<file path="src/rtl/reset_sequencer.sv">
// Power-up reset sequencer: releases SDRAM, then camera, then enables display after a settle time.
// Optional macro RST_SEQ_RETRY_EN turns a sticky ERROR into a bounded retry loop (3 retries, 4th error sticky).
module reset_sequencer #(
  parameter int TIMEOUT_CYC = 1000000,
  parameter int SETTLE_CYC  = 1000,
  parameter int CNT_W       = 20
) (
  input  logic       clk,
  input  logic       rst,
  input  logic       sys_rst_n,
  input  logic       sdram_init_done,
  input  logic       cam_cfg_done,
  output logic       sdram_rst_n,
  output logic       cam_rst_n,
  output logic       vga_en,
  output logic       ready,
  output logic       timeout_err,
  output logic [2:0] seq_state
);

  typedef enum logic [2:0] {
    IDLE      = 3'd0,
    SDRAM_REL = 3'd1,
    CAM_REL   = 3'd2,
    SETTLE    = 3'd3,
    RUN       = 3'd4,
    ERROR     = 3'd5
  } state_t;

  localparam logic [CNT_W-1:0] TO_LAST = CNT_W'(TIMEOUT_CYC - 1);
  localparam logic [CNT_W-1:0] ST_LAST = CNT_W'(SETTLE_CYC - 1);
  localparam logic [CNT_W-1:0] CNT_ONE = CNT_W'(1);
`ifdef RST_SEQ_RETRY_EN
  localparam logic [CNT_W-1:0] ERR_LAST = CNT_W'(15);
  logic [1:0] r_retry;
  logic       r_sticky;
`endif

  logic             r_sync1;
  logic             r_sync2;
  logic             w_s_rel;
  state_t           r_state;
  state_t           w_next;
  logic [CNT_W-1:0] r_timer;
  logic             r_sdram_rst_n;
  logic             r_cam_rst_n;
  logic             r_run;
  logic             r_err;

  assign w_s_rel = r_sync2;

  always_comb begin
    w_next = r_state;
    case (r_state)
      IDLE:      if (w_s_rel) w_next = SDRAM_REL;
      SDRAM_REL: begin
        // A done arriving on the last timeout cycle still counts as success.
        if (sdram_init_done)         w_next = CAM_REL;
        else if (r_timer == TO_LAST) w_next = ERROR;
      end
      CAM_REL: begin
        if (cam_cfg_done)            w_next = SETTLE;
        else if (r_timer == TO_LAST) w_next = ERROR;
      end
      SETTLE:    if (r_timer == ST_LAST) w_next = RUN;
      RUN:       w_next = RUN;
      ERROR: begin
`ifdef RST_SEQ_RETRY_EN
        if (!r_sticky && r_timer == ERR_LAST) w_next = IDLE;
        else                                   w_next = ERROR;
`else
        w_next = ERROR;
`endif
      end
      default:   w_next = IDLE;
    endcase
    if (!w_s_rel && r_state != IDLE) w_next = IDLE;
  end

  // Outputs are registered from the next state so they always match seq_state.
  always_ff @(posedge clk) begin
    if (rst) begin
      r_sync1       <= 1'b0;
      r_sync2       <= 1'b0;
      r_state       <= IDLE;
      r_timer       <= '0;
      r_sdram_rst_n <= 1'b0;
      r_cam_rst_n   <= 1'b0;
      r_run         <= 1'b0;
      r_err         <= 1'b0;
`ifdef RST_SEQ_RETRY_EN
      r_retry       <= 2'd0;
      r_sticky      <= 1'b0;
`endif
    end else begin
      r_sync1 <= sys_rst_n;
      r_sync2 <= r_sync1;
      r_state <= w_next;
      if (w_next != r_state)  r_timer <= '0;
      else if (r_timer != '1) r_timer <= r_timer + CNT_ONE;
      r_sdram_rst_n <= (w_next inside {SDRAM_REL, CAM_REL, SETTLE, RUN});
      r_cam_rst_n   <= (w_next inside {CAM_REL, SETTLE, RUN});
      r_run         <= (w_next == RUN);
      r_err         <= (w_next == ERROR);
`ifdef RST_SEQ_RETRY_EN
      if (w_next == RUN && r_state != RUN) begin
        r_retry  <= 2'd0;
        r_sticky <= 1'b0;
      end else if (w_next == ERROR && r_state != ERROR) begin
        if (r_retry == 2'd3) r_sticky <= 1'b1;
        else                 r_retry  <= r_retry + 2'd1;
      end
`endif
    end
  end

  assign sdram_rst_n = r_sdram_rst_n;
  assign cam_rst_n   = r_cam_rst_n;
  assign vga_en      = r_run;
  assign ready       = r_run;
  assign timeout_err = r_err;
  assign seq_state   = r_state;

endmodule

</file>
<file path="config.mk">
export PLATFORM = ihp-sg13g2
export DESIGN_NAME = reset_sequencer
export DESIGN_NICKNAME = d
export VERILOG_FILES = /design/src/rtl/reset_sequencer.sv
export SDC_FILE = /design/constraint.sdc
export NUM_CORES = 1
export LEC_CHECK = 0
export ABC_AREA = 1
export BUFFER_PORTS_ARGS = -buffer_cell sg13g2_buf_2
export CAP_MARGIN = 30
export CORE_ASPECT_RATIO = 0.75
export CORE_MARGIN = 18
export CORE_UTILIZATION = 40
export CTS_BUF_LIST = sg13g2_buf_8
export DETAILED_ROUTE_END_ITERATION = 8
export GPL_TIMING_DRIVEN = 0
export HOLD_SLACK_MARGIN = 0.08
export SYNTH_ARGS = -nofsm -noshare
export SYNTH_HDL_FRONTEND = slang
export SYNTH_SLANG_ARGS = --single-unit
</file>
<file path="constraint.sdc">
create_clock -name clk -period 2.6 [get_ports clk]
set_input_delay 0.52 -clock clk [delete_from_list [all_inputs] [get_ports clk]]
set_output_delay 0.52 -clock clk [all_outputs]
set_load 0.03 [all_outputs]
</file>
==> impl_metrics.py <==
metrics = {
    "run_status": {
        "status": "completed",
    },
    "clock_tree": {
        "clkSinkCount": 29,
        "cts_resized": 0,
        "cts-hold-fix-buffers": 0,
        "cts_tree": "done",
        "cts_setup_buffers": 0,
        "cts_made_buffers": 9,
        "root_buffer": "buf_8",
        "htree_levels": 3,
        "cts_buffer_depth": 2,
        "insertion_delay_ns": 0.17,
        "clkTransAtPathRegs_ns": 0.03,
    },
    "placement": {
        "hpwl_um": 3678,
        "place.port_buffers": 11,
        "routabilityCongestion": 0.4438,
        "place_ws_ns": 0.8106,
        "dpl-instance-area_sq_um": 3357,
        "placed_cells": 263,
    },
    "synthesis": {
        "syn_area_sq_um": 3010,
        "synth.distinct_cells": 22,
        "ys_ff_latch": 29,
        "synth_warnings": 1,
        "syn_inst": 218,
        "post_synth.cell_area_avg_sq_um": 13.81,
        "ys_seq_area_frac": 0.4720,
    },
    "critical_path": {
        "crit_path_start": "r_timer[1]$_SDFFE_PP0P_",
        "critPathMaxFanout": 8,
        "required_ns": 2.63,
        "path_class": "flop to flop",
        "reg2reg_setup_slack_ns": 0.83,
        "r2r-start": "r_timer[1]$_SDFFE_PP0P_",
        "critical_path.endpoint": "r_timer[6]$_SDFFE_PP0P_",
        "reg2reg_to": "r_timer[6]$_SDFFE_PP0P_",
        "cp-start-kind": "flop",
        "arrival_ns": 1.81,
        "reg2reg_depth": 10,
        "worst_setup_path_end_kind": "flop",
    },
    "layout": {
        "finalNonFillerCells": 275,
        "final_common_cell": "nand2_1",
        "final_cell_mix": "nand2_1, inv_1, dfrbpq_1, tiehi, nor3_1",
        "final_nets": 279,
        "syn2layout_area_growth_pct": 19.11,
        "postLayoutCoreUtil": 0.5000,
        "fillerInstances": 434,
        "postLayoutCellArea_sq_um": 3585,
        "drive_gt1_frac": 0.1309,
        "antennaDiodeCount": 0,
    },
    "die": {
        "rows": 19,
        "nWellTaps": 0,
        "start_util": 0.4198,
        "coreArea_sq_um": 7171,
        "dieArea_sq_um": 15130,
        "die_w_um": 136.2,
        "fp.dieH_um": 111.1,
        "io_pins": 13,
    },
    "sta": {
        "tightest_slew_ns": 0.2272,
        "rsz0062_at_grt": "no",
        "slew_headroom": 0.9094,
        "min_period_ns": 1.774,
        "fin_ws_ns": 0.8257,
        "whs_ns": 0.2555,
        "fin_setup_tns_ns": 0,
        "setup_viol": 0,
        "finClkSkew_ns": 0.002947,
        "drv_slew": 0,
        "drv_fanout": 0,
        "max_freq_ghz": 0.5636,
        "post-route-period-util": 0.6824,
        "hold_violations": 0,
    },
    "drt": {
        "drc": 0,
        "wl_per_cell_um": 17.15,
        "viasPerCell": 5.044,
        "ant_nets": 0,
        "drt_iter0_drc": 70,
        "vias": 1387,
        "drt_wl_total_um": 4717,
        "first_pass_iters": 4,
    },
    "job": {
        "drv_cap": 0,
    },
    "grt": {
        "overflow": 0,
        "grt_start_max_net_pins": 9,
        "grt_usage": 0.04875,
        "antenna_found_initial": 0,
        "grt_pass1_wl_um": 8143,
        "grt_pass1_vias": 1465,
    },
    "worst_hold_path": {
        "hold_class": "flop to flop",
    },
    "power_and_ir_drop": {
        "power_mw": 1.054,
        "power_density_nw_per_um2": 294.1,
        "p_leak_nw": 237.7,
        "peakVddDrop_mv": 3.240,
    },
}
[critical path: stages (launching register included)]
cell and delay, ns:
dfrbpq_1 0.20, nand3_1 0.13, nor3_2 0.21, nand2_2 0.12
nor4_2 0.16, nand3_1 0.25, buf_4 0.15, buf_1 0.16
nand2_1 0.09, xor2_1 0.07, nor3_1 0.10
[kinds of logic after synthesis]
| group | synth area share |
|---|---|
| other | 0.002411 |
| buffers and inverters | 0.07595 |
| flip-flops | 0.4720 |
| AND/OR/NAND/NOR | 0.3966 |
| XOR/XNOR | 0.02893 |
| AO/OA/AOI/OAI | 0.02411 |
[registers in the layout, indices dropped and copies added (netlist names)]
name and count:
cam_rst_n 1, r_sync1 1, r_sync2 1, r_timer 20, ready 1, sdram_rst_n 1
seq_state 3, timeout_err 1
[layout make-up]
cell class	count	area [sq um]	area share
Sequential cell	29	1421	0.3963
Multi-Input combinational cell	153	1354	0.3775
Clock buffer	9	212.3	0.05921
Tie cell	29	210.5	0.05870
Inverter	28	152.4	0.04251
Timing Repair Buffer	17	143.3	0.03998
Buffer	7	76.20	0.02126
Clock inverter	3	16.33	0.004555
[synthesized netlist by cell type]
cell type | instances | area (sq um)
nand2_1 | 54 | 391.9
dfrbpq_1 | 29 | 1421
inv_1 | 28 | 152.4
nor3_1 | 22 | 199.6
nor2_1 | 21 | 152.4
nand3_1 | 18 | 163.3
nor2b_1 | 7 | 63.50
nor3_2 | 5 | 81.65
a21oi_1 | 4 | 36.29
nand2_2 | 4 | 43.55
o21ai_1 | 4 | 36.29
buf_4 | 3 | 43.55
nand2b_1 | 3 | 27.22
xnor2_1 | 3 | 43.55
xor2_1 | 3 | 43.55
buf_1 | 2 | 14.52
buf_2 | 2 | 18.14
nand4_1 | 2 | 21.77
nand2b_2 | 1 | 14.52
nand3b_1 | 1 | 12.70
nor4_2 | 1 | 21.77
tiehi | 1 | 7.258
[worst min path at each step]
stage	from	end	slack (ns)	cells after the start
CTS	r_sync1$_SDFF_PP0_	r_sync2$_SDFF_PP0_	0.26	1
global route	r_sync1$_SDFF_PP0_	r_sync2$_SDFF_PP0_	0.26	1
global placement	r_sync1$_SDFF_PP0_	r_sync2$_SDFF_PP0_	0.25	1
floorplan	r_sync1$_SDFF_PP0_	r_sync2$_SDFF_PP0_	0.25	1
detailed placement	r_sync1$_SDFF_PP0_	r_sync2$_SDFF_PP0_	0.25	1
finish	r_sync1$_SDFF_PP0_	r_sync2$_SDFF_PP0_	0.26	1
[power breakdown]
group          switching, mW  internal, mW
registers            0.00409         0.615
clock network          0.133         0.256
logic                 0.0293        0.0160
total                  0.166         0.888
[layer usage]
metal   share of wire  track usage  wire length, um  vias up
Metal4         0.0057            0               27        0
Metal1              -            -                -      795
Metal5              0            0                0        -
Metal3           0.50      0.08977             2359        8
Metal2           0.49       0.1065             2330      584
Power figures use the tool's default switching activity.
